**config.mk**
```make
export PLATFORM = asap7
export DESIGN_NAME = mod_counter_gen2
export DESIGN_NICKNAME = d
export VERILOG_FILES = /design/src/rtl/mod_counter_gen2.sv
export SDC_FILE = /design/constraint.sdc
export NUM_CORES = 1
export LEC_CHECK = 0
export BUFFER_PORTS_ARGS = -buffer_cell BUFx2_ASAP7_75t_R
export CORE_MARGIN = 1
export CORE_UTILIZATION = 50
export CORNER = TC
export CTS_CLUSTER_DIAMETER = 20
export DETAILED_ROUTE_END_ITERATION = 16
export PLACE_DENSITY = 0.74
export SYNTH_ARGS = -nofsm -noshare
export SYNTH_HDL_FRONTEND = slang
export SYNTH_SLANG_ARGS = --single-unit
```
**constraint.sdc**
```tcl
# times in ps, capacitances in fF
create_clock -name clk -period 415 [get_ports clk]
set_input_delay 20.75 -clock clk [delete_from_list [all_inputs] [get_ports clk]]
set_output_delay 20.75 -clock clk [all_outputs]
set_load 0.5 [all_outputs]
```
**src/rtl/mod_counter_gen2.sv**
```systemverilog
// Modulo counter: up/down, wrap or saturate, run-time limit register, load, registered tc.
// Optional WRAP_CNT_EN adds a saturating wrap-event counter on port wrap_cnt.
module mod_counter_gen2 #(
   parameter int WIDTH    = 8,
   parameter int MOD_MAX  = 10,
   parameter int IDLE_CLR = 1,
   parameter int WRAP_W   = 8
) (
   input  logic             clk,
   input  logic             rst,
   input  logic             cnt_en,
   input  logic             dir,
   input  logic             mode,
   input  logic             load,
   input  logic [WIDTH-1:0] load_val,
   input  logic             limit_wr,
   input  logic [WIDTH-1:0] limit_val,
   output logic [WIDTH-1:0] out,
   output logic [WIDTH-1:0] limit,
   output logic             tc
`ifdef WRAP_CNT_EN
   ,
   output logic [WRAP_W-1:0] wrap_cnt
`endif
);

   localparam logic [WIDTH-1:0] LP_LIMIT_RST = WIDTH'(MOD_MAX);

   logic [WIDTH-1:0] r_out;
   logic [WIDTH-1:0] r_limit;
   logic             r_tc;
   logic [WIDTH-1:0] w_out_nxt;
   logic             w_term;

   // Count and load decisions both use the limit as it stood before this edge.
   always_comb begin
      w_term    = cnt_en & ~load &
                  ((dir & (r_out >= r_limit)) | (~dir & (r_out == '0)));
      w_out_nxt = r_out;
      if (load) begin
         w_out_nxt = (load_val > r_limit) ? r_limit : load_val;
      end else if (cnt_en) begin
         if (dir) begin
            if (r_out < r_limit) w_out_nxt = r_out + WIDTH'(1);
            else                 w_out_nxt = mode ? r_limit : '0;
         end else begin
            if (r_out > r_limit)     w_out_nxt = r_limit;
            else if (r_out == '0)    w_out_nxt = mode ? '0 : r_limit;
            else                     w_out_nxt = r_out - WIDTH'(1);
         end
      end else if (IDLE_CLR != 0) begin
         w_out_nxt = '0;
      end
   end

   always_ff @(posedge clk) begin
      if (rst) begin
         r_out   <= '0;
         r_tc    <= 1'b0;
         r_limit <= LP_LIMIT_RST;
      end else begin
         r_out <= w_out_nxt;
         r_tc  <= w_term;
         if (limit_wr) r_limit <= limit_val;
      end
   end

   assign out   = r_out;
   assign limit = r_limit;
   assign tc    = r_tc;

`ifdef WRAP_CNT_EN
   logic [WRAP_W-1:0] r_wrap;

   always_ff @(posedge clk) begin
      if (rst || load)                          r_wrap <= '0;
      else if (w_term && !mode && r_wrap != '1) r_wrap <= r_wrap + WRAP_W'(1);
   end

   assign wrap_cnt = r_wrap;
`endif

endmodule

```
**After elaboration in Yosys (flattened, before gate mapping)**

Cells that the tools add are included.

- Bits in registers: 17
- Input bits: 23
- Output and inout port bits: 17

- Bitwise operators: 7
- Order comparisons: 4
- Mux-type cells: 9
- Reduce and logical (&&, ||, !) cells: 1
- Add/sub/neg operators: 2

Operators by type and width:

| cell | number |
|---|---|
| 8-bit 2-to-1 mux | 9 |
| 8-bit greater-than comparator | 2 |
| 8-bit by 1-bit adder with 8-bit output (second input constant) | 1 |
| 8-bit greater-or-equal comparator | 1 |
| 8-bit zero test | 1 |
| 8-bit less-than comparator | 1 |
| 8-bit by 1-bit subtractor with 8-bit output (second input constant) | 1 |
| 1-bit bitwise AND | 4 |
| 1-bit inverter | 2 |
| 1-bit bitwise OR | 1 |

**Longest topological paths before layout**

Gate-level depths: netlist of run 1.

- Word-level depth: 6
- Mapped depth: 9
- Mapped depth without buffers: 7

**Worst setup path before layout of run 1**

No wires, ideal clock.

- Path kind: register to register
- From: register r_out[3], in the netlist out[3]
- To: register r_out[7], in the netlist out[7]
- Setup time: 6.8 ps
- Buffers on the path: 1
- Path slack: 96.8 ps
- Clock period less this slack: 318.2 ps
- Arrival time: 311.4 ps
- Cell stages (with the launch flop): 9
- Cells stage by stage: DFFHQNx1 -> BUFx6f -> OR4x1 -> OR2x2 -> OR3x1 -> XNOR2x1 -> OR4x1 -> OA211x2 -> AO33x2

- Word-level cells in the longest chain between the ends: 6
- Elaborated cells on any way between the ends: 11
- Those cells by class: 2 x add/sub; 2 x order compare; 6 x mux; 1 x reduce/logical

RTL lines:

| element | line | source |
|---|---|---|
| from (decl) | 29 | `logic [WIDTH-1:0] r_out;` |
| from (signal assigned) | 62 | `r_out <= w_out_nxt;` |
| 8-bit by 1-bit subtractor with 8-bit output / 8-bit zero test (equally long branches) | 49, 48 |  |
| 8-bit 2-to-1 mux | 48 | `else if (r_out == '0) w_out_nxt = mode ? '0 : r_limit;` |
| 8-bit 2-to-1 mux | 47 | `if (r_out > r_limit) w_out_nxt = r_limit;` |
| 8-bit 2-to-1 mux * | 43 | `if (dir) begin` |
| 8-bit 2-to-1 mux * | 42 | `end else if (cnt_en) begin` |
| 8-bit 2-to-1 mux * | 40 | `if (load) begin` |

Every way passes the cells marked *; elsewhere a longest branch is shown, timed or not.
A chain may end at the register's enable or synchronous reset.

**Final worst setup path of run 1**

- From: register r_limit[7], in the netlist limit[7]
- To: register r_out[3], in the netlist out[3]

- Word-level cells in the longest chain between the ends: 5
- Elaborated cells on any way between the ends: 9
- Those cells by class: 3 x order compare; 6 x mux

RTL lines:

| element | line | source |
|---|---|---|
| from (decl) | 30 | `logic [WIDTH-1:0] r_limit;` |
| from (signal assigned) | 64 | `if (limit_wr) r_limit <= limit_val;` |
| 8-bit greater-than comparator / 8-bit less-than comparator (equally long branches) | 47, 44 |  |
| 8-bit 2-to-1 mux (on tied branches) | 47, 44 |  |
| 8-bit 2-to-1 mux | 43 |  |
| 8-bit 2-to-1 mux | 42 |  |
| 8-bit 2-to-1 mux * | 40 |  |

Marked as above.

==> impl_summary.md, run 1 <==
Status
The flow ran to the end, and the final reports show no timing, DRC or antenna violations.

Timing
Derived from the worst setup path, the maximum achievable clock frequency is 2.84 GHz. The number of endpoints failing setup at the final stage is 0. Setup repair after global routing left no endpoint under its margin. The number of pins with negative max-slew slack in the final report came to 0.

The final clock skew is ~5 ps. After layout, the minimum clock period comes to 352 ps. The period utilization is 0.848.

The accumulated negative setup slack is 0 ps. In this run the tightest slew margin relative to its limit is 0.604. The number of endpoints with negative hold slack in the final report is 0.

The final worst slack is 62.9 ps. The actual slew at the worst max-slew pin is about 130 ps.

Cells and area
The area added between synthesis and finish is 11.3%. The number of antenna diodes in the final layout is 0. Leaving out fill and tap cells, the most frequent cell in the layout is BUFx2_ASAP7_75t_R. Leaving out fill and tap cells, the most frequent cells in the layout are BUFx2_ASAP7_75t_R, AO21x1_ASAP7_75t_R, OA211x2_ASAP7_75t_R. After the last flow step, the layout net total stands at 295. The layout cell share with drive strength beyond 1 is 0.498.

Pwr
Of the total power, the share spent switching nets is 0.387. The maximum resistive drop on vdd is between 1500 and 2000 µV. The internal power of the cells totals 118 µW. The total power density per cell area is ~6000 nW/µm². Of the total power, the clock network draws 0.144. For this design the static power due to leakage is between 20 and 30 nW.

The share of total power dissipated in combinational logic is 0.527. The share of total power dissipated in sequential elements is 0.329. In this run the power spent charging and discharging nets is approximately 74 µW.

Routing
For this run, design rule violations remaining after detail routing come to 0. The routed length on M3 is 300 µm. The wire length on M2 is between 200 and 250 µm. The number of vias after detailed routing is 2380. Summed over all layers, the routed wires come to between 600 and 700 µm. The routed wire length per instance is roughly 1.9 µm. The mean number of vias per cell is 7.32. Wire segments on M4 add up to 90 µm in the final route.

In this run, the number of DRC markers left after iteration 0 of detailed routing was 48. The first-pass iteration count of the detailed router is 2. The count of nets left with antenna violations after detail routing is 0.

Floorplanning
The width of the die is 9.51 µm. The number of primary I/O pins is 40. The initial utilization of the core area, before any placement, comes to 0.519. The die area is 90.5 µm². After floorplanning, the core was divided into 27 placement rows. The die is 9.51 µm tall. The core area is ~54 µm².

Global routing
The via count of the first global-routing pass came to between 2000 and 2500. Summed over all layers, the global routing overflow is 0. Entering global routing, the biggest net connects 17 pins. In the global route stage, overall resource usage came out at 0.0860. The global-route wire length before repair is 972 µm.

Logic synthesis
The share of the Yosys chip area taken by registers is 0.176. The number of synthesized register bits is 17. In the synthesized netlist, the number of instances is 242. The number of unique standard cell types used by synthesis is 39.

The net count after synthesis is between 200 and 300. The mapped cell area is between 20 and 30 µm². A synthesized cell averages around 0.12 µm². The count of yosys warnings during synthesis is 1.

Setup path
The worst setup path is captured at a register. STA puts the critical path data required time at between 400 and 500 ps. Measured in cells, the most critical reg-to-reg path has a length of 7. The startpoint of the lowest-slack register-to-register path is limit[7].

For flop-to-flop paths, the worst setup slack is around 63 ps. STA classifies the critical path startpoint as a register. The peak fanout along the critical path is 15.

Data on the critical path arrives at its endpoint at ~400 ps. By startpoint and endpoint, the worst setup path is classified as register to register. The end of the worst register-to-register path is out[3].

Clock tree
The CTS tree is built. The insertion delay of the later-clocked pin in the worst-skew pair is about 48 ps. The clock passes through at most 2 buffers.

Counting the buffers created by CTS gives 3. The sink count of the clock tree is 17. The number of H-tree levels is 1.

The clock root buffer is BUFx2_ASAP7_75t_R. The clock transition at the registers of the reported paths is ~37 ps.

Placed design
The wire-length estimate of the detail-placed layout is approximately 490 µm. Routability-driven placement finished with a final weighted congestion of 0.586. The minimum setup slack after placement is 69.8 ps. Input and output buffers added on the ports amount to 39.

Worst hold path
The sink of the worst hold path is out[7]. The worst hold path was traced through 2 stages. In this run the most critical hold path is launched from load_val[7]. The worst hold-check path type is input port to register.

Run
The count of max-cap constraint violations is 0.
[state kept, by name (all words and copies together) (netlist names)]
register and cells:
limit 8, out 8, tc 1
[critical path, stage by stage, from the launching register on]
cell and delay [ps]:
DFFHQNx1_ASAP7_75t_R 91, INVx2_ASAP7_75t_R 32, AOI22x1_ASAP7_75t_R 21, AND4x1_ASAP7_75t_R 38
AO22x2_ASAP7_75t_R 47, NOR2x1_ASAP7_75t_R 40, AO21x1_ASAP7_75t_R 35, AO222x2_ASAP7_75t_R 43
[power by group through the flow]
| stage | clock network (mW) | registers (mW) | logic [mW] |
|---|---|---|---|
| after CTS | 0.0270 | 0.0631 | 0.0997 |
| after global routing | 0.0283 | 0.0637 | 0.105 |
| after floorplan | 0 | 0.0569 | 0.0967 |
| final | 0.0277 | 0.0632 | 0.101 |
| after global placement | 0 | 0.0651 | 0.0993 |
| after detailed placement | 0 | 0.0652 | 0.0993 |
[synth_stat cells]
library cell          instances  share of area
OA31x2_ASAP7_75t_R            1         0.0078
OA21x2_ASAP7_75t_R           11          0.040
DFFHQNx1_ASAP7_75t_R         17           0.18
XNOR2x1_ASAP7_75t_R           1         0.0062
AO21x1_ASAP7_75t_R           27          0.084
AND5x1_ASAP7_75t_R            2         0.0083
OAI21x1_ASAP7_75t_R           3          0.012
NAND2x2_ASAP7_75t_R           1         0.0052
OA211x2_ASAP7_75t_R          23          0.095
MAJx2_ASAP7_75t_R             1         0.0047
BUFx6f_ASAP7_75t_R            4          0.021
AO22x2_ASAP7_75t_R            1         0.0052
NOR2x1_ASAP7_75t_R            9          0.028
BUFx4_ASAP7_75t_R             1         0.0036
AOI22x1_ASAP7_75t_R           2          0.010
AND4x1_ASAP7_75t_R            3          0.011
OR3x1_ASAP7_75t_R            17          0.053
OA22x2_ASAP7_75t_R            1         0.0052
AND3x1_ASAP7_75t_R            7          0.022
NAND2x1_ASAP7_75t_R          15          0.047
XNOR2x2_ASAP7_75t_R          11          0.063
BUFx3_ASAP7_75t_R             7          0.022
AO33x2_ASAP7_75t_R            1         0.0052
INVx1_ASAP7_75t_R            14          0.022
INVx2_ASAP7_75t_R             8          0.017
AO222x2_ASAP7_75t_R           2          0.012
AO31x2_ASAP7_75t_R            2          0.017
AOI21x1_ASAP7_75t_R           5          0.021
AO32x1_ASAP7_75t_R            4          0.017
BUFx2_ASAP7_75t_R             8          0.021
NOR3x1_ASAP7_75t_R            2          0.011
AO211x2_ASAP7_75t_R           1         0.0083
AND2x2_ASAP7_75t_R            9          0.028
XOR2x2_ASAP7_75t_R            8          0.045
AO22x1_ASAP7_75t_R            1         0.0047
AO221x1_ASAP7_75t_R           1         0.0052
OR4x1_ASAP7_75t_R             6          0.022
OR2x2_ASAP7_75t_R             3         0.0093
BUFx4f_ASAP7_75t_R            2         0.0083
[logic make-up (layout without fill, tap and decap cells)]
| group | count (synthesis) | count (layout) | share of synthesized area |
|---|---|---|---|
| buf+inv | 44 | 73 | 0.113 |
| fa+ha+maj | 1 | 1 | 0.00465 |
| xor+xnor | 20 | 20 | 0.114 |
| flops | 17 | 17 | 0.176 |
| simple gates | 74 | 74 | 0.243 |
| compound gates | 86 | 86 | 0.349 |
[how the worst max path moves through the flow]
stage,to,cells after the start,from,slack (ps)
final,out[3],7,limit[7],63
after global routing,out[3],7,limit[7],54
after CTS,out[7],7,limit[7],70
after detailed placement,out[7],7,limit[7],70
after global placement,out[7],7,limit[7],73
after floorplan,out[7],8,out[3],97
[timing repair]
item	CTS	global route
resized for setup	0	0
hold buffers	1	6
setup buffers	0	0
endpoints found under the hold margin	2	6
[area by class of cell]
class,instances,area [µm²]
fillers,297,22.9
multi-input cells,181,20.1
flip-flops and latches,17,4.96
repair buffers,47,3.44
well taps,54,1.57
inverters,22,1.08
clock buffers,4,0.292
[per-stage QoR]
stage	std cells	hold WS [ps]	util	total power, mW	area [µm²]
2_1_floorplan	242	26.5	-	0.154	28.2
3_3_place_gp	314	46.7	0.563	0.164	30.6
3_5_place_dp	314	47.3	0.563	0.165	30.6
5_1_grt	325	5.16	0.578	0.197	31.4
6_report	325	3.22	0.578	0.192	31.4
4_1_cts	319	0.340	0.570	0.190	31.0
[layer usage]
layer	part of all wire	global-route usage
M7	0	0
M6	0	0
M2	0.35	0.196
M5	0.025	0.0206
M4	0.14	0.0303
M3	0.48	0.170
(Power assumes the default switching activity.)
==> run 2: changes to the inputs <==
==> constraint.sdc (replaced) <==
# times in ps, capacitances in fF
create_clock -name clk -period 360 [get_ports clk]
set_input_delay 18 -clock clk [delete_from_list [all_inputs] [get_ports clk]]
set_output_delay 18 -clock clk [all_outputs]
set_load 0.5 [all_outputs]
==> impl_summary.md, run 2 (synthesis results as in run 1) <==
Timing
The accumulated negative setup slack is 0 ps. The number of endpoints failing setup at the final stage is 0. The normalized max-slew margin is 0.608. Setup repair after global routing left no endpoint under its margin.

For the pin with the worst max-slew slack, the measured transition is between 100 and 150 ps. The number of pins with negative max-slew slack in the final report is 0. Counting I/O delays and the setup requirement, the final critical path takes approximately 350 ps. In the finished design, the share of the clock period the worst path needs comes to 0.964. The number of endpoints with negative hold slack in the final report is 0. The final clock skew is 4.05 ps.

Static timing analysis puts the maximum clock frequency at 2.88 GHz.

Placed design
Detailed placement finished with a half-perimeter wire length of slightly below 500 µm. The weighted congestion at the end of routability-driven global placement is 0.550. Buffers placed on the I/O ports in this run total 39.

Setup path
The endpoint identified for the worst register-to-register timing path is out[3]. The peak fanout along the critical path is 15. Measured in cells, the most critical reg-to-reg path has a length of 7. The minimum setup slack among reg-to-reg paths is 13 ps. Data arrives at the worst endpoint at between 300 and 400 ps.

The required time reported for the critical path endpoint is 405 ps. The startpoint of the lowest-slack register-to-register path is limit[4]. The type of element capturing the critical path is a register. The kind of launch point of the worst setup path is a register. The critical path class is register to register.

Routing
Once detail routing completed, the nets flagged for antenna violations numbered 0. The DRC violation count after routing is 0. The final route contains 2402 vias. Wires add up to 632 µm. The first detailed-routing pass ran for 4 iterations. The mean number of vias per cell is 7.19. For this block, the initial DRC count from the detailed router was 64. The routed wire length per instance is between 1.5 and 2 µm.

Cells and area
Fill cells in the final layout number approximately 310. In the layout the commonest cells are BUFx2_ASAP7_75t_R, AO21x1_ASAP7_75t_R, OA211x2_ASAP7_75t_R. The multi-input combinational cell area is between 20 and 25 µm².

From synthesis to final layout, the design area changed by 14.2%. The layout cell share with drive strength beyond 1 is 0.518. The number of antenna diodes in the final layout is 0. The final core utilization is 0.593. Leaving out fill and tap cells, the most frequent cell in the layout is BUFx2_ASAP7_75t_R. The final net count is about 300. Registers take a little under 5 µm².

Clock tree
The clock buffer count from CTS is 3. Clock-pin slew was measured on the worst setup and hold paths at around 34 ps. CTS built an H-tree with a depth of 1.

The insertion delay of the later-clocked pin in the worst-skew pair is about 47 ps. In this run the post-CTS setup repair buffer count came out at 0. The CTS tree is built.

The sink count of the clock tree is 17. No sink is reached through more buffers than the 2 on the longest clock path. The tree is rooted in a BUFx2_ASAP7_75t_R.

Global routing
For this run the aggregate overflow at the end of global routing stands at 0. The total track usage is 0.0874. The global-route wire length before repair is 1010 µm. The maximum number of pins on one net before global-route repair is 17. The via count of the first global-routing pass is ~2200.

Worst hold path
The worst hold path terminates at out[7]. The tightest min-delay check is of the input port to register type. The worst hold path passes through 2 cells. The startpoint identified for the worst hold timing path is load_val[7].

Floorplanning
The width of the die is approximately 9.5 µm. The die covers about 90 µm². After floorplanning, the core was divided into 27 placement rows. The core area is around 54 µm².

For this configuration, the core starts out at a cell density of 0.519. The y dimension of the die is 9.51 µm. In this run the count of I/O pins placed on the die edge is 40.

Pwr
The total power density per cell area is 6990 nW/µm². The leakage power figure is 27.6 nW. VDD sags by at most ~1500 µV.

Run
The count of max-cap constraint violations is 0.

Status
The run finished with clean final reports.
[run 2: cell types whose count changed in the layout (fill, tap and decap cells not counted)]
cell and change:
DFFHQNx2_ASAP7_75t_R +1, DFFHQNx1_ASAP7_75t_R -1, BUFx3_ASAP7_75t_R +9
[run 2: cell type report]
class                      count  area share
clock buffer                   4     0.00905
tap                           54      0.0489
sequential                    17       0.154
inverter                      22      0.0335
timing repair buffer          56       0.131
multi-input combinational    181       0.623
[run 2: repair_timing]
item | in CTS | in global routing
resized for setup | 0 | 1
setup endpoints to repair | 0 | 2
hold buffers | 7 | 0
endpoints found under the hold margin | 8 | 0
[run 2: routing by layer]
| layer | GRT usage | wire, µm |
|---|---|---|
| M2 | 0.200 | 231 |
| M3 | 0.175 | 307 |
| M4 | 0.0248 | 75 |
| M5 | 0.0230 | 18 |
| M6 | 0 | 0 |
| M7 | 0 | 0 |
[run 2: worst max path at each step]
stage          slack, ps      to      from  cells after the start
6_report              13  out[3]  limit[4]                      7
5_1_grt                5  out[3]  limit[4]                      7
3_3_place_gp          16  out[7]  limit[7]                      7
2_1_floorplan         42  out[7]    out[3]                      8
4_1_cts               12  out[3]  limit[7]                      7
3_5_place_dp          14  out[7]  limit[7]                      7
[run 2: where the power goes]
part / internal (mW) / switching (mW)
Combinational: 0.0664 / 0.0570
Sequential: 0.0616 / 0.00896
Clock: 0.0114 / 0.0198
[run 2: worst max-delay path: stages (launching register included)]
cell and delay, ps:
DFFHQNx1_ASAP7_75t_R 95, INVx2_ASAP7_75t_R 23, OR3x1_ASAP7_75t_R 32, AO221x1_ASAP7_75t_R 37, NAND2x2_ASAP7_75t_R 35, NOR2x1_ASAP7_75t_R 41
AO21x1_ASAP7_75t_R 34, AO222x2_ASAP7_75t_R 44
[run 2: per-stage QoR]
stage / hold WS (ps) / total power, mW / cells / cell area (µm²) / worst slack, ps
after global routing: 2.68 / 0.232 / 334 / 32.2 / 5.36
after CTS: 3.04 / 0.225 / 334 / 32.2 / 12.2
after global placement: 44.2 / 0.194 / 323 / 31.4 / 15.8
after detailed placement: 44.3 / 0.194 / 323 / 31.4 / 14.1
after floorplan: 23.7 / 0.177 / 242 / 28.2 / 41.8
final: 3.28 / 0.225 / 334 / 32.2 / 12.8
==> run 3: changes to the inputs <==
--- a/config.mk
+++ b/config.mk
@@ -7,11 +7,12 @@
 export LEC_CHECK = 0
 export BUFFER_PORTS_ARGS = -buffer_cell BUFx2_ASAP7_75t_R
 export CORE_MARGIN = 1
-export CORE_UTILIZATION = 50
+export CORE_UTILIZATION = 55
 export CORNER = TC
 export CTS_CLUSTER_DIAMETER = 20
+export CTS_CLUSTER_SIZE = 8
 export DETAILED_ROUTE_END_ITERATION = 16
-export PLACE_DENSITY = 0.74
+export PLACE_DENSITY_LB_ADDON = 0.1
 export SYNTH_ARGS = -nofsm -noshare
 export SYNTH_HDL_FRONTEND = slang
 export SYNTH_SLANG_ARGS = --single-unit
==> impl_summary.md, run 3 (synthesis results as in run 1) <==
Status
The run finished, with violations left. The checks that failed: negative hold slack.

Cells and area
The layout cell share with drive strength beyond 1 is 0.521. Measured on the finished design, the core utilization comes to 0.653. In the layout the commonest cells are BUFx2_ASAP7_75t_R, AO21x1_ASAP7_75t_R, OA211x2_ASAP7_75t_R. The final layout contains between 300 and 400 nets. The post-route standard cell area excluding fillers is approximately 33 µm². The area added between synthesis and finish is 15.9%. Across the whole layout, storage elements account for roughly 5.0 µm².

The leading cell type in the layout, fill and taps excluded is BUFx2_ASAP7_75t_R. The number of diodes is 0. The multi-input combinational cell area is 20.1 µm².

The filler cell count in the final layout is approximately 300.

Floorplanning
From left edge to right edge, the die measures 9.16 µm. In this run the core area contains 26 standard-cell rows. The total area inside the core boundary comes to 50.0 µm². The y dimension of the die is between 9 and 10 µm. The die covers 83.9 µm². The number of primary I/O pins is 40. The effective utilization at floorplan is 0.564.

Timing
The worst path needs 348 ps of the cycle, external delays included. Setup repair after global routing left no endpoint under its margin. Setup violations remaining at the end of the flow were counted as 0. The number of pins with negative max-slew slack in the final report was 0. The normalized max-slew margin is 0.611.

At the pin with the least slew margin, the transition time is around 120 ps. For the final routed database, the setup TNS stands at 0 ps. Between clock sinks in the finished design, the worst skew comes to 4.67 ps.

The number of endpoints with negative hold slack in the final report is 1. The worst hold margin is -0.106 ps. The period utilization is 0.967.

For this run, the top clock speed supported by timing is roughly 2.9 GHz.

Clock tree
For this design, the sink count on the clock tree is 17. The insertion delay of the later-clocked pin in the worst-skew pair is about 50 ps. In this run the number of H-tree levels came out at 1. The maximum clock path buffer count is 2.

The clock buffer count from CTS is 3. The clock root buffer is BUFx2_ASAP7_75t_R. The clock transition at the registers of the reported paths is roughly 40 ps. TritonCTS built the clock tree.

Once the clock tree was built, the setup fixing pass inserted 0 buffers.

Setup path
The kind of launch point of the worst setup path is a register. The worst register-to-register path has a depth of 7. The critical path class is register to register.

The cell with the largest stage delay on the worst path is DFFHQNx1_ASAP7_75t_R. The end of the worst register-to-register path is out[7]. The type of element capturing the critical path is a register. The data arrival time of the critical path is ~390 ps. The highest cell delay on the worst timing path is about 84 ps. For the worst setup path, the data required time is around 400 ps. The worst register-to-register path begins at out[3].

The minimum setup slack among reg-to-reg paths is between 10 and 15 ps. Of all nets on the critical path, the largest fanout is 15. Walking the worst path, the cells encountered are XNOR2x2, AND2x2, AO32x1, AO22x2, OAI21x1, OR3x1, AO33x2.

Pwr
For this design the static power due to leakage is about 28 nW. In this run the power density over the cells is 7740 nW/µm². Summing internal, switching and leakage power gives about 250 µW. The maximum resistive drop on vdd is between 1500 and 2000 µV.

Routing
The count of nets left with antenna violations once routing finished came out at 0. The routed wire length per instance is about 1.9 µm. The wire length after detailed routing is roughly 630 µm. The number of vias after detailed routing is roughly 2400.

Using the TritonRoute via totals, the vias-per-cell ratio works out to between 7 and 8. The first detailed-routing pass ran for 4 iterations. For this run, design rule violations remaining after detail routing come to 0.

In this run, the number of DRC markers left after iteration 0 of detailed routing was 43.

Global routing
The maximum number of pins on one net before global-route repair is 17. Global routing finished with a remaining overflow of 0. The first global-routing pass estimated 999 µm of wire.

The via count of the first global-routing pass came to 2125. The total track usage is 0.0920.

Worst hold path
For hold timing, the worst endpoint is limit[1]. Along the worst hold path, the cell count comes to 3. In this run the most critical hold path is launched from rst. The worst hold path belongs to the class input port to register.

Placed design
The weighted congestion at the end of routability-driven global placement is between 0.5 and 0.6. The placed instances occupy a cell area of ~32 µm². The HPWL after detailed placement is ~500 µm.

In this run the tool buffered the top-level ports with 39 buffer cells.

Run
The count of max-cap constraint violations is 0.
[run 3: cell count changes in the layout (fill, tap and decap cells not counted), sizes merged]
cell / change
BUF: +2
[run 3: timing repair]
action / 4_1_cts / 5_1_grt
resized for setup: 0 / 1
setup endpoints to repair: 0 / 1
hold buffers: 7 / 0
endpoints found under the hold margin: 8 / 0
[run 3: per-stage QoR]
step	worst slack (ps)	hold WS (ps)	instances
2_1_floorplan	41.8	23.7	242
3_3_place_gp	19.8	43.6	323
3_5_place_dp	17.9	44.2	323
4_1_cts	12.5	0.338	334
5_1_grt	4.85	0.115	334
6_report	11.7	-0.106	334
[run 3: routing by layer]
metal | routed length (µm) | global-route usage
M2 | 236 | 0.219
M3 | 302 | 0.175
M4 | 74 | 0.0302
M5 | 17 | 0.0200
M6 | 0 | 0
M7 | 0 | 0
[run 3: area by class of cell]
cell class | instances | share of cell area
Multi-Input combinational cell | 181 | 0.614
Tap cell | 52 | 0.0464
Inverter | 22 | 0.0330
Sequential cell | 17 | 0.152
Clock buffer | 4 | 0.0201
Timing Repair Buffer | 58 | 0.135
[run 3: critical path, delay by kind of cell (launching register included)]
kind            cells  cell delay (ps)
simple gates        2               51
compound gates      4              156
xor+xnor            1               45
flops               1               84
[run 3: how the worst max path moves through the flow]
stage,startpoint,endpoint,slack [ps]
3_5_place_dp,limit[7],out[7],18
4_1_cts,limit[7],out[7],12
6_report,out[3],out[7],12
3_3_place_gp,limit[7],out[7],20
2_1_floorplan,out[3],out[7],42
5_1_grt,out[3],out[7],5
[run 3: power by group]
part	leakage (nW)	switching [mW]	internal, mW	total, mW
logic	23.7	0.0570	0.0668	0.124
clock network	0.921	0.0227	0.0361	0.0588
registers	3.87	0.00883	0.0615	0.0703
